**src/rtl/fetch_queue_pkg.sv**
```systemverilog
// Shared definitions for the SIMPLE pipeline fetch stage: instruction width,
// address width, bubble encoding and the queued entry layout.
package fetch_queue_pkg;

  localparam int FQ_INST_W = 16;
  localparam int FQ_AW     = 16;

  localparam logic [FQ_INST_W-1:0] FQ_NOP_INST = 16'h0000;

  // One buffered fetch: the instruction word and the address after it.
  typedef struct packed {
    logic [FQ_INST_W-1:0] inst;
    logic [FQ_AW-1:0]     pc1;
  } fq_entry_t;

  // Width of an occupancy counter able to hold 0..depth inclusive.
  function automatic int fq_level_w(input int depth);
    return $clog2(depth) + 1;
  endfunction

endpackage

```
**src/rtl/fetch_queue_if.sv**
```systemverilog
// Fetch stage bus: instruction RAM request/response plus the valid/ready
// delivery towards decode. master = fetch stage, slave = RAM + decode side.
interface fetch_queue_if
  import fetch_queue_pkg::*;
#(
  parameter int AW = FQ_AW
) ();

  logic [AW-1:0]        imem_addr;
  logic                 imem_rd;
  logic [FQ_INST_W-1:0] imem_q;
  logic                 out_valid;
  logic                 out_ready;
  logic [FQ_INST_W-1:0] inst_out;
  logic [AW-1:0]        pc1_out;

  modport master (
    output imem_addr, imem_rd, out_valid, inst_out, pc1_out,
    input  imem_q, out_ready
  );

  modport slave (
    input  imem_addr, imem_rd, out_valid, inst_out, pc1_out,
    output imem_q, out_ready
  );

endinterface

```
**src/rtl/fetch_queue_sync_fifo.sv**
```systemverilog
// Small register-based FIFO with synchronous reset and flush. The head word
// is presented combinationally so the consumer sees it in the same cycle
// the occupancy becomes non-zero.
module sync_fifo
  import fetch_queue_pkg::*;
#(
  parameter  int DEPTH = 4,
  parameter  int W     = 32,
  localparam int PW    = $clog2(DEPTH),
  localparam int LW    = fq_level_w(DEPTH)
) (
  input  logic          clk,
  input  logic          srst,
  input  logic          flush,
  input  logic          push,
  input  logic          pop,
  input  logic [W-1:0]  din,
  output logic [W-1:0]  dout,
  output logic [LW-1:0] level
);

  logic [W-1:0]  mem_reg [DEPTH];
  logic [PW-1:0] wr_ptr_reg;
  logic [PW-1:0] rd_ptr_reg;
  logic [LW-1:0] level_reg;
  logic          do_push;
  logic          do_pop;
  logic          full;

  // Qualify requests: flush wins, pop needs data, push needs room unless
  // a pop frees a slot in the same cycle.
  always_comb begin
    full    = (level_reg == LW'(DEPTH));
    do_pop  = pop & (level_reg != '0) & ~flush;
    do_push = push & (~full | do_pop) & ~flush;
  end

  // Pointers and occupancy; pointers wrap naturally as DEPTH is a power of two.
  always_ff @(posedge clk) begin
    if (srst || flush) begin
      wr_ptr_reg <= '0;
      rd_ptr_reg <= '0;
      level_reg  <= '0;
    end else begin
      if (do_push) wr_ptr_reg <= wr_ptr_reg + PW'(1);
      if (do_pop)  rd_ptr_reg <= rd_ptr_reg + PW'(1);
      case ({do_push, do_pop})
        2'b10:   level_reg <= level_reg + LW'(1);
        2'b01:   level_reg <= level_reg - LW'(1);
        default: level_reg <= level_reg;
      endcase
    end
  end

  // Storage: each slot captures din when it is the write target.
  generate
    for (genvar gi = 0; gi < DEPTH; gi++) begin : g_slot
      always_ff @(posedge clk) begin
        if (do_push && (wr_ptr_reg == PW'(gi))) begin
          mem_reg[gi] <= din;
        end
      end
    end
  endgenerate

  assign dout  = mem_reg[rd_ptr_reg];
  assign level = level_reg;

endmodule

```
**src/rtl/fetch_queue.sv**
```systemverilog
// Instruction fetch stage: owns the fetch PC, issues reads to a 1-cycle
// synchronous instruction RAM under a credit that counts the outstanding
// read, buffers responses and hands them to decode with valid/ready.
// The entry layout comes from the package, so AW must match FQ_AW.
module fetch_queue
  import fetch_queue_pkg::*;
#(
  parameter  int                   DEPTH    = 4,
  parameter  int                   AW       = FQ_AW,
  parameter  logic [FQ_INST_W-1:0] NOP_INST = FQ_NOP_INST,
  localparam int                   LW       = fq_level_w(DEPTH)
) (
  input  logic           clock,
  input  logic           reset,
  input  logic           run,
  input  logic           redirect,
  input  logic [AW-1:0]  redirect_pc,
  fetch_queue_if.master  bus,
  output logic [LW-1:0]  level
);

  logic [AW-1:0] fetch_pc_reg;
  logic [AW-1:0] tag_pc1_reg;
  logic          inflight_reg;
  logic          inflight_epoch_reg;
  logic          epoch_reg;

  logic          pop;
  logic          push;
  logic          issue;
  logic [LW:0]   demand;
  logic [LW-1:0] fifo_level;
  logic          has_head;
  fq_entry_t     push_entry;
  fq_entry_t     head_entry;

  // Issue credit: queued + outstanding - leaving must stay below DEPTH.
  // pop implies a non-empty queue, so demand never underflows.
  always_comb begin
    has_head = (fifo_level != '0);
    pop      = has_head & bus.out_ready;
    demand   = {1'b0, fifo_level} + (LW+1)'(inflight_reg) - (LW+1)'(pop);
    issue    = ~reset & run & ~redirect & (demand < (LW+1)'(DEPTH));
    push     = inflight_reg & (inflight_epoch_reg == epoch_reg);
    push_entry.inst = bus.imem_q;
    push_entry.pc1  = tag_pc1_reg;
  end

  // Fetch PC, epoch and the tag of the single read that may be in flight.
  always_ff @(posedge clock) begin
    if (reset) begin
      fetch_pc_reg       <= '0;
      tag_pc1_reg        <= '0;
      inflight_reg       <= 1'b0;
      inflight_epoch_reg <= 1'b0;
      epoch_reg          <= 1'b0;
    end else begin
      inflight_reg <= issue;
      if (redirect) begin
        fetch_pc_reg <= redirect_pc;
        epoch_reg    <= ~epoch_reg;
      end else if (issue) begin
        fetch_pc_reg       <= fetch_pc_reg + AW'(1);
        tag_pc1_reg        <= fetch_pc_reg + AW'(1);
        inflight_epoch_reg <= epoch_reg;
      end
    end
  end

  // Response buffer; a redirect flushes it, dropping any same-cycle
  // response and ignoring any same-cycle pop.
  sync_fifo #(
    .DEPTH (DEPTH),
    .W     ($bits(fq_entry_t))
  ) u_fifo (
    .clk   (clock),
    .srst  (reset),
    .flush (redirect),
    .push  (push),
    .pop   (pop),
    .din   (push_entry),
    .dout  (head_entry),
    .level (fifo_level)
  );

  // Decode-facing outputs; a bubble shows NOP_INST and a zero PC.
  always_comb begin
    bus.imem_addr = fetch_pc_reg;
    bus.imem_rd   = issue;
    bus.out_valid = has_head;
    bus.inst_out  = has_head ? head_entry.inst : NOP_INST;
    bus.pc1_out   = has_head ? head_entry.pc1 : '0;
    level         = fifo_level;
  end

endmodule

```
**src/flat_wrapper.sv**
```systemverilog
// flat-port wrapper written by rule: the top's interface ports become plain ports
module fetch_queue_flat import fetch_queue_pkg::*;
#(
  parameter  int                   DEPTH    = 4,
  parameter  int                   AW       = FQ_AW,
  parameter  logic [FQ_INST_W-1:0] NOP_INST = FQ_NOP_INST,
  localparam int                   LW       = fq_level_w(DEPTH)
)
  (clock, reset, run, redirect, redirect_pc, level, bus_imem_addr, bus_imem_rd, bus_out_valid, bus_inst_out, bus_pc1_out, bus_imem_q, bus_out_ready);
  fetch_queue_if #(.AW(AW)) bus_i ();
  input  logic clock;
  input  logic reset;
  input  logic run;
  input  logic redirect;
  input  logic [AW-1:0] redirect_pc;
  output logic [LW-1:0] level;
  output wire logic [$bits(bus_i.imem_addr)-1:0] bus_imem_addr;
  output wire logic [$bits(bus_i.imem_rd)-1:0] bus_imem_rd;
  output wire logic [$bits(bus_i.out_valid)-1:0] bus_out_valid;
  output wire logic [$bits(bus_i.inst_out)-1:0] bus_inst_out;
  output wire logic [$bits(bus_i.pc1_out)-1:0] bus_pc1_out;
  input wire logic [$bits(bus_i.imem_q)-1:0] bus_imem_q;
  input wire logic [$bits(bus_i.out_ready)-1:0] bus_out_ready;
  assign bus_imem_addr = bus_i.imem_addr;
  assign bus_imem_rd = bus_i.imem_rd;
  assign bus_out_valid = bus_i.out_valid;
  assign bus_inst_out = bus_i.inst_out;
  assign bus_pc1_out = bus_i.pc1_out;
  assign bus_i.imem_q = bus_imem_q;
  assign bus_i.out_ready = bus_out_ready;
  fetch_queue #(.DEPTH(DEPTH), .AW(AW), .NOP_INST(NOP_INST)) u_core (.clock(clock), .reset(reset), .run(run), .redirect(redirect), .redirect_pc(redirect_pc), .bus(bus_i), .level(level));
endmodule
```
**config.mk**
```make
export PLATFORM = asap7
export DESIGN_NAME = fetch_queue_flat
export DESIGN_NICKNAME = d
export VERILOG_FILES = /design/src/rtl/fetch_queue_pkg.sv /design/src/rtl/fetch_queue_if.sv /design/src/rtl/fetch_queue_sync_fifo.sv /design/src/rtl/fetch_queue.sv /design/src/flat_wrapper.sv
export SDC_FILE = /design/constraint.sdc
export NUM_CORES = 1
export LEC_CHECK = 0
export BUFFER_PORTS_ARGS = -buffer_cell BUFx4_ASAP7_75t_R
export CORE_UTILIZATION = 60
export CORNER = WC
export CTS_CLUSTER_SIZE = 20
export DETAILED_ROUTE_END_ITERATION = 8
export GPL_ROUTABILITY_DRIVEN = 0
export PLACE_DENSITY = 0.86
export SLEW_MARGIN = 20
export SYNTH_ARGS = -nofsm -noshare
export SYNTH_HDL_FRONTEND = slang
export SYNTH_SLANG_ARGS = --single-unit
```
**constraint.sdc**
```tcl
# times in ps, capacitances in fF
create_clock -name clock -period 580 [get_ports clock]
set_input_delay 58 -clock clock [delete_from_list [all_inputs] [get_ports clock]]
set_output_delay 58 -clock clock [all_outputs]
set_load 2 [all_outputs]
```
=== Word-level counts from Yosys, hierarchy flattened ===
Memories as Yosys holds them, arrays and structs flattened. A register that Yosys moved wholly into a read port is not among the register bits.
Cells that the tools add are included.

* Memories: 1
* Register bits after elaboration: 42
* Output and inout bits: 53
* Bits in writable memories: 128

{| class="wikitable"
|+ Memories
! memory !! depth !! width !! read ports !! clocked after memory_dff !! write ports !! RTL line !! source
|-
| u_core.u_fifo.mem_reg || 4 || 32 || 1 || 1 || 1 || fetch_queue_sync_fifo.sv:22 || <nowiki>logic [W-1:0] mem_reg [DEPTH];</nowiki>
|}

* Equality and inequality tests: 7
* $lt $le $gt $ge: 1
* Bitwise operators: 14
* Add/sub/neg operators: 7
* Reductions and logical operators: 13
* Multiplexer cells: 24

{| class="wikitable"
|+ Operator list
! kind !! count
|-
| 32-bit 2-to-1 mux || 3
|-
| 32-bit OR reduction || 3
|-
| 16-bit 2-to-1 mux || 4
|-
| 16-bit by 1-bit adder with 16-bit output, second input constant || 1
|-
| 1-bit 2-to-1 mux || 11
|-
| 2-bit 2-to-1 mux || 5
|-
| 1-bit AND || 9
|-
| 2-bit equality test, second input constant || 3
|-
| 3-bit case mux with 2 select lines || 1
|-
| 2-bit by 1-bit adder with 2-bit output, second input constant || 2
|-
| 3-bit by 1-bit adder with 4-bit output || 1
|-
| 2-bit by 1-bit equality test with 1-bit output, second input constant || 2
|-
| 1-bit logical AND || 4
|-
| 4-bit by 3-bit < comparator with 1-bit output, second input constant || 1
|-
| 1-bit NOT || 4
|-
| 2-bit nonzero test || 2
|-
| 4-bit by 1-bit subtractor with 4-bit output || 1
|-
| 3-bit by 1-bit adder with 3-bit output, second input constant || 1
|-
| 3-bit equality test, second input constant || 1
|-
| 3-bit nonzero test || 1
|-
| 3-bit by 1-bit subtractor with 3-bit output, second input constant || 1
|-
| 2-bit logical NOT || 1
|-
| 2-bit AND reduction || 1
|-
| 1-bit equality test || 1
|-
| other kinds (2) || 2
|}

=== Depth between registers and ports, before layout ===
Gate-level depths: netlist (run 1).

* Depth in word-level cells: 14
* Depth in mapped cells: 9

=== Modules after synthesis ===
A second synthesis (run 1) with hierarchy kept.

* Cell total of the unflattened synthesis: 1072
* Area, all modules: 126.802 um^2

{| class="wikitable"
|+ Modules (own cells, without submodules)
! module !! area each (um^2) !! instances !! cells an instance !! seq. area each (um^2)
|-
| sync_fifo || 95.922 || 1 || 803 || 39.949
|-
| fetch_queue || 30.880 || 1 || 269 || 10.206
|}

=== Worst setup path before layout (run 1) ===
OpenSTA, ideal clock, no wires.

* Path kind: register to register
* Start point: register u_core.u_fifo.level_reg[0] (netlist: u_core.u_fifo.level[0])
* End point: memory u_core.u_fifo.mem_reg[3][10]
* Setup time: 29.9 ps
* Data arrival time: 406.2 ps
* Required time: 550.1 ps
* Clock period less this slack: 436.1 ps
* Stages on the path, launching flop included: 8
* Setup slack: 143.9 ps
* Path through: DFFHQNx1 -> BUFx6f -> AND2x4 -> OA211x2 -> OR4x2 -> BUFx3 -> AND2x2 -> AOI21x1

* Longest elaborated chain between the ends: 14

{| class="wikitable"
|+ RTL lines
! item !! RTL line !! source
|-
| start, declared || fetch_queue_sync_fifo.sv:25 || <nowiki>logic [LW-1:0] level_reg;</nowiki>
|-
| start signal, assigned || fetch_queue_sync_fifo.sv:48 || <nowiki>2'b10: level_reg <= level_reg + LW'(1);</nowiki>
|-
| start signal, assigned || fetch_queue_sync_fifo.sv:49 || <nowiki>2'b01: level_reg <= level_reg - LW'(1);</nowiki>
|-
| start signal, assigned || fetch_queue_sync_fifo.sv:50 || <nowiki>default: level_reg <= level_reg;</nowiki>
|-
| 3-bit nonzero test || fetch_queue_sync_fifo.sv:34, fetch_queue.sv:40 ||
|-
| 1-bit AND || fetch_queue.sv:41 || <nowiki>pop = has_head & bus.out_ready;</nowiki>
|-
| 1-bit AND (2 in series) || fetch_queue_sync_fifo.sv:34 || <nowiki>do_pop = pop & (level_reg != '0) & ~flush;</nowiki>
|-
| 1-bit bitwise OR * || fetch_queue_sync_fifo.sv:35 || <nowiki>do_push = push & (~full | do_pop) & ~flush;</nowiki>
|-
| 1-bit AND * (2 in series) || fetch_queue_sync_fifo.sv:35 ||
|-
| 1-bit logical AND || fetch_queue_sync_fifo.sv:59 || <nowiki>if (do_push && (wr_ptr_reg == PW'(gi))) begin</nowiki>
|-
| 1-bit 2-to-1 mux || fetch_queue_sync_fifo.sv:59 ||
|-
| 1-bit 2-to-1 mux (implied by the code) || fetch_queue_sync_fifo.sv:60 || <nowiki>mem_reg[gi] <= din;</nowiki>
|-
| 32-bit OR reduction (no line) || n/a ||
|-
| 2-bit 2-to-1 mux (no line) or 1-bit 2-to-1 mux (tied branches) (3 in series) || n/a ||
|-
| end, declared || fetch_queue_sync_fifo.sv:22 ||
|}

Mark *: on every way between the ends. The rest lies on a longest branch, timed or not.

==> impl_results.html, run 1 <==
<table>
<tr><th>Metric</th><th>Value</th></tr>
<tr><th colspan="2">Finish</th></tr>
<tr><td>Net count reported at finish</td><td>1,074</td></tr>
<tr><td>Fraction of final layout cells sized beyond drive strength 1</td><td>0.439</td></tr>
<tr><td>Commonest non-fill, non-tap cells in the layout</td><td>DFFHQNx1, NAND2x1, AND2x2</td></tr>
<tr><td>Number of antenna diodes</td><td>0</td></tr>
<tr><td>Synth-to-layout area growth</td><td>14.6%</td></tr>
<tr><td>Max reg flops</td><td>128</td></tr>
<tr><td>Area of all placed cells without fillers</td><td>138 µm²</td></tr>
<tr><td># fillers</td><td>889</td></tr>
<tr><td>Most common library cell in the layout ignoring fill and taps</td><td>DFFHQNx1</td></tr>
<tr><td>Multi-input gate area in the final layout</td><td>59.1 µm²</td></tr>
<tr><td>FF+latch area</td><td>50.2 µm²</td></tr>
<tr><th colspan="2">Clock tree</th></tr>
<tr><td>Clock transition at path regs</td><td>25 ps</td></tr>
<tr><td>Setup fix buffers added after clock tree synthesis</td><td>0</td></tr>
<tr><td>Clock Tree Buf Depth</td><td>2</td></tr>
<tr><td>Clk Latency, worst-skew pair</td><td>127 ps</td></tr>
<tr><td>CTS Root Cell</td><td>BUFx4</td></tr>
<tr><td>Number of buffers inserted during clock tree synthesis</td><td>17</td></tr>
<tr><td>Clock net sink count</td><td>172</td></tr>
<tr><td>H-tree depth</td><td>4</td></tr>
<tr><td>TritonCTS clock tree</td><td>done</td></tr>
<tr><th colspan="2">Setup path</th></tr>
<tr><td>R2r endpoint</td><td>u_core.u_fifo.mem_reg[1][12]$_DFFE_PP_</td></tr>
<tr><td>Type of element launching the critical path</td><td>flop</td></tr>
<tr><td>Nature of the critical path endpoint</td><td>output pin</td></tr>
<tr><td>Critical Path Fanout Max</td><td>92</td></tr>
<tr><td>Crit Reg-Reg Startpoint</td><td>u_core.epoch_reg$_SDFFE_PP0P_</td></tr>
<tr><td>CP Class</td><td>flop to output pin</td></tr>
<tr><td>Arrival time of data at the critical path endpoint</td><td>505 ps</td></tr>
<tr><td>R2r setup slk</td><td>93 ps</td></tr>
<tr><td>Worst reg-to-reg path cell count</td><td>6</td></tr>
<tr><td>Critical Path RT</td><td>522 ps</td></tr>
<tr><th colspan="2">STA</th></tr>
<tr><td>Worst-Margin Slew</td><td>176 ps</td></tr>
<tr><td>Number of hold-slack violations in the final timing report</td><td>0</td></tr>
<tr><td>Final critical delay including setup and external delays</td><td>563 ps</td></tr>
<tr><td>Post-route clock period utilization</td><td>0.971</td></tr>
<tr><td>Max-slew violation count</td><td>0</td></tr>
<tr><td>Worst clock skew on the final layout</td><td>8.64 ps</td></tr>
<tr><td>RSZ-0062 raised after global routing</td><td>no</td></tr>
<tr><td>Summed negative setup slack over all endpoints</td><td>0 ps</td></tr>
<tr><td>Final setup fails</td><td>0</td></tr>
<tr><td>Fmax</td><td>1780 MHz</td></tr>
<tr><td>Worst rel slew slack</td><td>0.450</td></tr>
<tr><th colspan="2">Power and ir drop</th></tr>
<tr><td>Pleak</td><td>1.93 µW</td></tr>
<tr><td>Power Dens Cells</td><td>5140 mW/mm²</td></tr>
<tr><td>VDD IR-drop max</td><td>2.03 mV</td></tr>
<tr><th colspan="2">GRT</th></tr>
<tr><td>Largest net degree at the start of global routing</td><td>93</td></tr>
<tr><td>Global-route wire length before repair</td><td>3570 µm</td></tr>
<tr><td>Tot GR Track Use</td><td>0.104</td></tr>
<tr><td>Final global-route overflow total</td><td>0</td></tr>
<tr><td>Via count of the first global-routing pass</td><td>7,630</td></tr>
<tr><th colspan="2">Logic synthesis</th></tr>
<tr><td>Synthesized netlist net count</td><td>979</td></tr>
<tr><td>Unique masters post-synth</td><td>34</td></tr>
<tr><td>Post-Syn Area</td><td>120 µm²</td></tr>
<tr><td>Top FF cell, synth</td><td>DFFHQNx1</td></tr>
<tr><td>Portion of the post-synthesis area used by sequential elements</td><td>0.417</td></tr>
<tr><td>Post-synthesis register bit count</td><td>172</td></tr>
<tr><td>Synth async-reset ratio</td><td>0</td></tr>
<tr><td>Cell count after synthesis</td><td>942</td></tr>
<tr><td>Synth warnings</td><td>1</td></tr>
<tr><td>Mean post-synth cell area</td><td>0.128 µm²</td></tr>
<tr><th colspan="2">Status</th></tr>
<tr><td>Run status</td><td>finished, final reports clean</td></tr>
<tr><th colspan="2">Min path</th></tr>
<tr><td>Critical hold path startpoint</td><td>bus_imem_q[2]</td></tr>
<tr><td>Hold Path Cell Cnt</td><td>3</td></tr>
<tr><td>Hold worst-path end</td><td>u_core.u_fifo.mem_reg[3][18]$_DFFE_PP_</td></tr>
<tr><td>Class of the tightest hold or removal check</td><td>primary input to flop</td></tr>
<tr><th colspan="2">Floorplanning</th></tr>
<tr><td>Die Span Y</td><td>16.2 µm</td></tr>
<tr><td>Die outline width</td><td>16.2 µm</td></tr>
<tr><td>Standard-cell row count</td><td>52</td></tr>
<tr><td>Placeable core area</td><td>198 µm²</td></tr>
<tr><td>Starting Density</td><td>0.607</td></tr>
<tr><td>Top-level I/O count</td><td>90</td></tr>
<tr><td>Overall die area</td><td>261 µm²</td></tr>
<tr><th colspan="2">Placement</th></tr>
<tr><td>Cell Area, Placed</td><td>128 µm²</td></tr>
<tr><td>IO buf count</td><td>89</td></tr>
<tr><td>Post-DP HPWL</td><td>1400 µm</td></tr>
<tr><th colspan="2">Drt</th></tr>
<tr><td>Number of violations reported at the end of detailed-routing iteration 0</td><td>200</td></tr>
<tr><td>DR vias/cell</td><td>7.09</td></tr>
<tr><td>Pre-Repair DR Iteration Count</td><td>4</td></tr>
<tr><td>Post-Route WL</td><td>2220 µm</td></tr>
<tr><td>Total number of vias</td><td>8,185</td></tr>
<tr><td>Remaining routing DRC violations</td><td>0</td></tr>
<tr><td>Final antenna-violating net count</td><td>0</td></tr>
<tr><td>Avg WL per Cell</td><td>1.92 µm</td></tr>
<tr><th colspan="2">Flow run</th></tr>
<tr><td>Max Cap Violations</td><td>0</td></tr>
</table>
[where the power goes]
group          switching [µW]  leakage (µW)  internal [µW]  total (µW)
registers                18.5         0.519            310         329
clock network             107         0.130            168         275
logic                    35.5          1.28           66.6         103
[synth_stat cells, types with 3 or more instances]
cell type  instances  share of area
AND3x1            12         0.0087
BUFx6f             5         0.0061
BUFx3             16          0.012
AO21x1            62          0.045
DFFHQNx1         172           0.42
OA21x2            78          0.066
NOR2x1            18          0.013
AND4x1             3         0.0025
AO221x1            3         0.0036
OA211x2           69          0.067
BUFx2             59          0.036
NAND2x1          113          0.082
AO32x1            11          0.011
AOI211x1           4         0.0058
AOI21x1           61          0.059
AND2x2           100          0.073
OR4x1             12          0.010
INVx1             97          0.035
OR2x2              6         0.0044
OAI21x1            5         0.0049
XNOR2x2            8          0.011
OR3x1             13         0.0095
[metrics by stage]
step | utilization | std cells | hold slack [ps] | worst slack, ps | power [µW]
CTS | 0.689 | 1139 | 0.0640 | 0.593 | 707
global placement | 0.646 | 1076 | 96.6 | 109 | 435
detailed placement | 0.646 | 1076 | 97.1 | 106 | 437
global route | 0.696 | 1154 | 0.0200 | 1.58 | 723
finish | 0.696 | 1154 | 7.51 | 16.7 | 708
floorplan | - | 942 | 69.5 | 144 | 421
[worst max-delay path by stage]
stage | cells past startpoint | slack [ps] | to
6_report | 4 | 17 | bus_pc1_out[11]
5_1_grt | 5 | 2 | bus_pc1_out[0]
4_1_cts | 5 | 0.6 | bus_imem_rd
3_5_place_dp | 5 | 106 | bus_imem_rd
3_3_place_gp | 5 | 109 | bus_imem_rd
2_1_floorplan | 7 | 144 | u_core.u_fifo.mem_reg[3][10]$_DFFE_PP_
[worst max-delay path: stages, from the launching register on]
cell and delay [ps]:
DFFHQNx3 111, BUFx10 68, OA211x2 84, OA21x2 37, BUFx4 41
[final cells by class]
cell class	instances	area share
Clock inverter	7	0.00487
Multi-Input combinational cell	590	0.429
Timing Repair Buffer	157	0.106
Sequential cell	172	0.365
Tap cell	104	0.0220
Inverter	99	0.0320
Clock buffer	25	0.0412
[timing repair]
item | 4_1_cts | 5_1_grt
setup endpoints to repair | 1 | 33
gates resized for setup | 1 | 8
endpoints found under the hold margin | 81 | 22
hold buffers | 31 | 15
[layer usage]
metal	wire length (µm)	GRT usage
M7	0	0
M6	0	0
M5	42	0.0238
M4	227	0.0315
M3	1090	0.208
M2	861	0.241
[logic make-up (layout without fill, tap and decap cells)]
family,count (synthesis),count (layout),synth area share
simple gates,285,285,0.213
flops,172,172,0.417
compound gates,295,295,0.266
xor+xnor,10,10,0.0133
buf+inv,180,288,0.0908
No activity file was read; power rests on OpenSTA's default activity.
==> run 2: changes to the inputs <==
--- a/config.mk
+++ b/config.mk
@@ -11,7 +11,8 @@
 export CTS_CLUSTER_SIZE = 20
 export DETAILED_ROUTE_END_ITERATION = 8
 export GPL_ROUTABILITY_DRIVEN = 0
-export PLACE_DENSITY = 0.86
+export PLACE_DENSITY = 0.88
+export REMOVE_ABC_BUFFERS = 1
 export SLEW_MARGIN = 20
 export SYNTH_ARGS = -nofsm -noshare
 export SYNTH_HDL_FRONTEND = slang
==> impl_results.html, run 2 (synthesis gave the netlist of run 1 again) <==
<table>
<tr><th>Metric</th><th>Value</th></tr>
<tr><th colspan="2">Status</th></tr>
<tr><td>Run status</td><td>finished, final reports clean</td></tr>
<tr><th colspan="2">Finish</th></tr>
<tr><td># fillers</td><td>955 (+7.4%)</td></tr>
<tr><td>Number of antenna diodes</td><td>0 (unchanged)</td></tr>
<tr><td>Net count reported at finish</td><td>1,057 (-1.6%)</td></tr>
<tr><td>Final Util</td><td>0.683 (-0.0123)</td></tr>
<tr><td>Fraction of final layout cells sized beyond drive strength 1</td><td>0.431 (-0.00785)</td></tr>
<tr><td>Most common library cell in the layout ignoring fill and taps</td><td>DFFHQNx1</td></tr>
<tr><td>Max reg flops</td><td>128 (unchanged)</td></tr>
<tr><td>Commonest non-fill, non-tap cells in the layout</td><td>DFFHQNx1, NAND2x1, AND2x2</td></tr>
<tr><td>Synth-to-layout area growth</td><td>12.5%</td></tr>
<tr><th colspan="2">Floorplanning</th></tr>
<tr><td>Overall die area</td><td>261 µm² (unchanged)</td></tr>
<tr><td>Starting Density</td><td>0.607 (unchanged)</td></tr>
<tr><td>Die Span Y</td><td>16.2 µm (unchanged)</td></tr>
<tr><td>Standard-cell row count</td><td>52 (unchanged)</td></tr>
<tr><td>Die outline width</td><td>16.2 µm (unchanged)</td></tr>
<tr><td>Placeable core area</td><td>198 µm² (unchanged)</td></tr>
<tr><td>Top-level I/O count</td><td>90 (unchanged)</td></tr>
<tr><th colspan="2">GRT</th></tr>
<tr><td>Tot GR Track Use</td><td>0.101 (-0.00237)</td></tr>
<tr><td>Via count of the first global-routing pass</td><td>7,476 (-2.0%)</td></tr>
<tr><td>Global-route wire length before repair</td><td>3510 µm (-1.8%)</td></tr>
<tr><td>Largest net degree at the start of global routing</td><td>70 (-25%)</td></tr>
<tr><td>Final global-route overflow total</td><td>0 (unchanged)</td></tr>
<tr><th colspan="2">STA</th></tr>
<tr><td>Worst clock skew on the final layout</td><td>7.71 ps (-0.924 ps)</td></tr>
<tr><td>Max-slew violation count</td><td>0 (unchanged)</td></tr>
<tr><td>RSZ-0062 raised after global routing</td><td>no</td></tr>
<tr><td>Fmax</td><td>1780 MHz (+0.52%)</td></tr>
<tr><td>Summed negative setup slack over all endpoints</td><td>0 ps (unchanged)</td></tr>
<tr><td>Worst rel slew slack</td><td>0.470 (+0.0200)</td></tr>
<tr><td>Post-route clock period utilization</td><td>0.966 (-0.00503)</td></tr>
<tr><td>Worst-Margin Slew</td><td>170 ps (-6.41 ps)</td></tr>
<tr><td>Final critical delay including setup and external delays</td><td>560 ps (-2.92 ps)</td></tr>
<tr><td>Final setup fails</td><td>0 (unchanged)</td></tr>
<tr><td>Number of hold-slack violations in the final timing report</td><td>0 (unchanged)</td></tr>
<tr><th colspan="2">Drt</th></tr>
<tr><td>Pre-Repair DR Iteration Count</td><td>4 (unchanged)</td></tr>
<tr><td>Final antenna-violating net count</td><td>0 (unchanged)</td></tr>
<tr><td>Remaining routing DRC violations</td><td>0 (unchanged)</td></tr>
<tr><td>Total number of vias</td><td>8,229 (+0.54%)</td></tr>
<tr><td>Avg WL per Cell</td><td>1.91 µm (-0.89%)</td></tr>
<tr><td>Routed wire length on M3</td><td>1070 µm (-2.0%)</td></tr>
<tr><td>M2 layer wirelength in the final routing</td><td>850 µm (-1.3%)</td></tr>
<tr><td>Number of violations reported at the end of detailed-routing iteration 0</td><td>234 (+17%)</td></tr>
<tr><td>WL M4</td><td>213 µm (-6.2%)</td></tr>
<tr><td>Post-Route WL</td><td>2170 µm (-2.4%)</td></tr>
<tr><td>DR vias/cell</td><td>7.24 (+2.1%)</td></tr>
<tr><th colspan="2">Min path</th></tr>
<tr><td>Class of the tightest hold or removal check</td><td>primary input to flop</td></tr>
<tr><th colspan="2">Placement</th></tr>
<tr><td>IO buf count</td><td>89 (unchanged)</td></tr>
<tr><td>Post-DP HPWL</td><td>1380 µm (-1.5%)</td></tr>
<tr><th colspan="2">Clock tree</th></tr>
<tr><td>CTS Root Cell</td><td>BUFx4</td></tr>
<tr><td>Clock Tree Buf Depth</td><td>2 (unchanged)</td></tr>
<tr><td>Number of buffers inserted during clock tree synthesis</td><td>17 (unchanged)</td></tr>
<tr><td>TritonCTS clock tree</td><td>done</td></tr>
<tr><td>Clk Latency, worst-skew pair</td><td>123 ps (-4 ps)</td></tr>
<tr><td>Setup fix buffers added after clock tree synthesis</td><td>0 (unchanged)</td></tr>
<tr><td>H-tree depth</td><td>4 (unchanged)</td></tr>
<tr><td>Clock transition at path regs</td><td>23 ps (-2 ps)</td></tr>
<tr><td>Clock net sink count</td><td>172 (unchanged)</td></tr>
<tr><th colspan="2">Setup path</th></tr>
<tr><td>Critical Path Fanout Max</td><td>34 (-63%)</td></tr>
<tr><td>Critical Path RT</td><td>522 ps (about the same)</td></tr>
<tr><td>Arrival time of data at the critical path endpoint</td><td>502 ps (-3 ps)</td></tr>
<tr><td>CP Class</td><td>flop to output pin</td></tr>
<tr><td>Nature of the critical path endpoint</td><td>output pin</td></tr>
<tr><td>Type of element launching the critical path</td><td>flop</td></tr>
<tr><th colspan="2">Power and ir drop</th></tr>
<tr><td>VDD IR-drop max</td><td>2.09 mV (+3.3%)</td></tr>
<tr><td>Power Dens Cells</td><td>4930 mW/mm² (-4.1%)</td></tr>
<tr><td>Pleak</td><td>1.88 µW (-2.6%)</td></tr>
<tr><th colspan="2">Flow run</th></tr>
<tr><td>Max Cap Violations</td><td>0 (unchanged)</td></tr>
</table>
run 2: area by class of cell:
type / instances / area (µm²) / area share
repair buffers: 140 / 13.2 / 0.0976
clock buffers: 28 / 5.06 / 0.0374
multi-input cells: 590 / 59.1 / 0.437
well taps: 104 / 3.03 / 0.0224
inverters: 99 / 4.40 / 0.0326
clock inverters: 3 / 0.219 / 0.00162
flip-flops and latches: 172 / 50.2 / 0.371
run 2: through the flow:
stage                     std cells  hold WS (ps)  setup WS [ps]  power [µW]  instance area [µm²]
after global placement         1073          96.8           94.2         434                  127
after CTS                      1125         0.481           1.33         667                  134
after floorplan                 861          49.3           -371         418                  114
after global routing           1136         0.148           4.87         683                  135
after detailed placement       1073          97.0           87.6         436                  127
final                          1136          5.63           19.6         667                  135
run 2: layer usage:
layer	GRT usage	vias up	part of all wire
M3	0.201	427	0.49
M4	0.0326	45	0.098
M7	0	-	0
M1	-	3276	-
M5	0.0221	0	0.015
M6	0	0	0
M2	0.238	4481	0.39
run 2: final timing paths:
check / start / end / slack [ps] / cells after the start
worst min-delay path: redirect_pc[7] / u_core.bus.imem_addr[7]$_SDFFE_PP0P_ / 6 / 3
worst max-delay path: u_core.u_fifo.level[1]$_SDFFE_PP0P_ / bus_imem_rd / 20 / 5
worst max register to register: u_core.u_fifo.level[1]$_SDFFE_PP0P_ / u_core.u_fifo.mem_reg[0][8]$_DFFE_PP_ / 68 / 6
worst min register to register: u_core.u_fifo.mem_reg[2][5]$_DFFE_PP_ / u_core.u_fifo.mem_reg[2][5]$_DFFE_PP_ / 97 / 2
run 2: what timing repair did:
item,in CTS,in global routing
gates resized for setup,4,9
hold buffers,21,11
cloned,0,0
hold endpoints to repair,71,11
setup endpoints to repair,32,33
run 2: power by group:
| part | internal [µW] | total [µW] | switching (µW) | leakage, µW |
|---|---|---|---|---|
| logic | 65.6 | 102 | 34.9 | 1.26 |
| registers | 311 | 330 | 18.5 | 0.520 |
| clock network | 139 | 235 | 95.9 | 0.105 |
| total | 516 | 667 | 149 | 1.88 |
run 2: worst max-delay path: stages, from the launching register on:
cell and delay, ps:
DFFHQNx2 128, OR4x1 67, AND4x1 38, NAND2x2 26, INVx4 42, BUFx4 66
==> run 3: changes to the inputs <==
==> constraint.sdc (replaced) <==
# times in ps, capacitances in fF
create_clock -name clock -period 580 [get_ports clock]
set_input_delay 29 -clock clock [delete_from_list [all_inputs] [get_ports clock]]
set_output_delay 29 -clock clock [all_outputs]
set_load 2 [all_outputs]
==> impl_results.html, run 3 (synthesis gave the netlist of run 1 again) <==
<table>
<tr><th>Metric</th><th>Value</th></tr>
<tr><th colspan="2">Finish</th></tr>
<tr><td>Max reg flops</td><td>128 (unchanged)</td></tr>
<tr><td># fillers</td><td>930 (-2.6%)</td></tr>
<tr><td>Commonest non-fill, non-tap cells in the layout</td><td>DFFHQNx1, NAND2x1, AND2x2</td></tr>
<tr><td>Synth-to-layout area growth</td><td>15.4%</td></tr>
<tr><td>Fraction of final layout cells sized beyond drive strength 1</td><td>0.450 (+0.0185)</td></tr>
<tr><td>Number of antenna diodes</td><td>0 (unchanged)</td></tr>
<tr><td>Most common library cell in the layout ignoring fill and taps</td><td>DFFHQNx1</td></tr>
<tr><td>FF+latch area</td><td>50.2 µm² (about the same)</td></tr>
<tr><td>Net count reported at finish</td><td>1,098 (+3.9%)</td></tr>
<tr><td>Multi-input gate area in the final layout</td><td>59.1 µm² (unchanged)</td></tr>
<tr><th colspan="2">Min path</th></tr>
<tr><td>Hold Path Cell Cnt</td><td>4 (+1)</td></tr>
<tr><td>Class of the tightest hold or removal check</td><td>primary input to flop</td></tr>
<tr><th colspan="2">GRT</th></tr>
<tr><td>Global-route wire length before repair</td><td>3710 µm (+5.8%)</td></tr>
<tr><td>Tot GR Track Use</td><td>0.107 (+0.00573)</td></tr>
<tr><td>Largest net degree at the start of global routing</td><td>51 (-27%)</td></tr>
<tr><td>GR peak layer</td><td>M2</td></tr>
<tr><td>Final global-route overflow total</td><td>0 (unchanged)</td></tr>
<tr><td>M2 global-route usage</td><td>0.243 (+0.00484)</td></tr>
<tr><td>Global routing M3 resource utilization</td><td>0.220 (+0.0190)</td></tr>
<tr><td>Via count of the first global-routing pass</td><td>7,881 (+5.4%)</td></tr>
<tr><td>M4 track demand over resource</td><td>0.0342 (+0.00165)</td></tr>
<tr><th colspan="2">Floorplanning</th></tr>
<tr><td>Standard-cell row count</td><td>52 (unchanged)</td></tr>
<tr><td>Top-level I/O count</td><td>90 (unchanged)</td></tr>
<tr><td>Die outline width</td><td>16.2 µm (unchanged)</td></tr>
<tr><td>Starting Density</td><td>0.607 (unchanged)</td></tr>
<tr><td>Overall die area</td><td>261 µm² (unchanged)</td></tr>
<tr><td>Die Span Y</td><td>16.2 µm (unchanged)</td></tr>
<tr><td>Placeable core area</td><td>198 µm² (unchanged)</td></tr>
<tr><th colspan="2">Status</th></tr>
<tr><td>Run status</td><td>finished, final reports clean</td></tr>
<tr><th colspan="2">Clock tree</th></tr>
<tr><td>H-tree depth</td><td>4 (unchanged)</td></tr>
<tr><td>CTS Root Cell</td><td>BUFx4</td></tr>
<tr><td>TritonCTS clock tree</td><td>done</td></tr>
<tr><td>Clock transition at path regs</td><td>26 ps (+3 ps)</td></tr>
<tr><td>Clock Tree Buf Depth</td><td>2 (unchanged)</td></tr>
<tr><td>Clk Latency, worst-skew pair</td><td>125 ps (+3 ps)</td></tr>
<tr><td>Clock net sink count</td><td>172 (unchanged)</td></tr>
<tr><td>Number of buffers inserted during clock tree synthesis</td><td>17 (unchanged)</td></tr>
<tr><th colspan="2">STA</th></tr>
<tr><td>Final setup fails</td><td>0 (unchanged)</td></tr>
<tr><td>Worst clock skew on the final layout</td><td>8.18 ps (+0.464 ps)</td></tr>
<tr><td>Max-slew violation count</td><td>0 (unchanged)</td></tr>
<tr><td>Min Hold Slack</td><td>6.61 ps (+0.979 ps)</td></tr>
<tr><td>Final critical delay including setup and external delays</td><td>556 ps (-4.40 ps)</td></tr>
<tr><td>Post-route clock period utilization</td><td>0.959 (-0.00758)</td></tr>
<tr><td>Worst rel slew slack</td><td>0.359 (-0.110)</td></tr>
<tr><td>Worst-Margin Slew</td><td>205 ps (+35.3 ps)</td></tr>
<tr><td>Number of hold-slack violations in the final timing report</td><td>0 (unchanged)</td></tr>
<tr><td>Fmax</td><td>1800 MHz (+0.79%)</td></tr>
<tr><td>RSZ-0062 raised after global routing</td><td>no</td></tr>
<tr><th colspan="2">Drt</th></tr>
<tr><td>Pre-Repair DR Iteration Count</td><td>4 (unchanged)</td></tr>
<tr><td>Post-Route WL</td><td>2250 µm (+4.0%)</td></tr>
<tr><td>Total number of vias</td><td>8,390 (+2.0%)</td></tr>
<tr><td>Remaining routing DRC violations</td><td>0 (unchanged)</td></tr>
<tr><td>DR vias/cell</td><td>7.12 (-1.7%)</td></tr>
<tr><td>Number of violations reported at the end of detailed-routing iteration 0</td><td>284 (+21%)</td></tr>
<tr><td>Avg WL per Cell</td><td>1.91 µm (+0.26%)</td></tr>
<tr><td>Final antenna-violating net count</td><td>0 (unchanged)</td></tr>
<tr><th colspan="2">Power and ir drop</th></tr>
<tr><td>Pleak</td><td>1.94 µW (+3.0%)</td></tr>
<tr><td>PnR Total Power</td><td>687 µW (+3.0%)</td></tr>
<tr><td>VDD IR-drop max</td><td>2.16 mV (+2.9%)</td></tr>
<tr><td>Power Dens Cells</td><td>4950 mW/mm² (+0.42%)</td></tr>
<tr><th colspan="2">Setup path</th></tr>
<tr><td>Worst-path cell with the longest stage delay</td><td>DFFHQNx1</td></tr>
<tr><td>Worst reg-to-reg path cell count</td><td>8 (+2)</td></tr>
<tr><td>Type of element launching the critical path</td><td>flop</td></tr>
<tr><td>Arrival time of data at the critical path endpoint</td><td>527 ps (+25 ps)</td></tr>
<tr><td>Critical Path RT</td><td>551 ps (+29 ps)</td></tr>
<tr><td>Crit path cell chain</td><td>BUFx2, AO31x2, AND4x1, NAND2x2, INVx4, BUFx4</td></tr>
<tr><td>CP Class</td><td>flop to output pin</td></tr>
<tr><td>Nature of the critical path endpoint</td><td>output pin</td></tr>
<tr><td>Largest stage delay, worst path</td><td>84 ps (-43 ps)</td></tr>
<tr><td>Critical Path Fanout Max</td><td>34 (unchanged)</td></tr>
<tr><th colspan="2">Placement</th></tr>
<tr><td>IO buf count</td><td>89 (unchanged)</td></tr>
<tr><td>Post-DP HPWL</td><td>1410 µm (+2.1%)</td></tr>
<tr><th colspan="2">Flow run</th></tr>
<tr><td>Max Cap Violations</td><td>0 (unchanged)</td></tr>
</table>
run 3: what timing repair did:
item / 4_1_cts / 5_1_grt
setup buffers: 0 / 0
gates resized for setup: 1 / 2
endpoints found under the setup margin: 1 / 12
endpoints found under the hold margin: 94 / 1
hold buffers: 71 / 1
run 3: critical path, delay by kind of cell, from the launching register on:
family / cells / cell delay (ps)
buf+inv: 3 / 171
compound gates: 1 / 43
flops: 1 / 84
simple gates: 2 / 89
run 3: power breakdown:
group          internal [µW]  switching (µW)
Sequential               310            18.3
Clock                    145             107
Combinational           68.2            35.9
Total                    524             161
run 3: final cells by class:
class | instances | share of cell area
clock buffers | 23 | 0.0352
clock inverters | 9 | 0.00599
inverters | 99 | 0.0316
multi-input cells | 590 | 0.426
flip-flops and latches | 172 | 0.362
well taps | 104 | 0.0219
repair buffers | 181 | 0.117
run 3: worst paths after layout:
check        slack (ps)                                    from                                      to
max                  24     u_core.u_fifo.level[0]$_SDFFE_PP0P_                             bus_imem_rd
min                   7                           bus_imem_q[7]  u_core.u_fifo.mem_reg[2][23]$_DFFE_PP_
max reg2reg          80     u_core.u_fifo.level[0]$_SDFFE_PP0P_   u_core.bus.imem_addr[10]$_SDFFE_PP0P_
min reg2reg          97  u_core.u_fifo.mem_reg[3][11]$_DFFE_PP_  u_core.u_fifo.mem_reg[3][11]$_DFFE_PP_
run 3: metal layers:
layer | share of wire | routed length [µm]
M7 | 0 | 0
M6 | 0 | 0
M5 | 0.015 | 34
M4 | 0.099 | 224
M3 | 0.50 | 1130
M2 | 0.38 | 860
run 3: per-stage QoR:
stage	worst slack, ps	instances	TNS, ps	util	cell area, µm²
2_1_floorplan	-342	861	-12349	-	114
3_3_place_gp	103	1074	0	0.645	128
3_5_place_dp	95.0	1074	0	0.645	128
4_1_cts	14.6	1177	0	0.700	139
5_1_grt	10.3	1178	0	0.701	139
6_report	24.0	1178	0	0.701	139
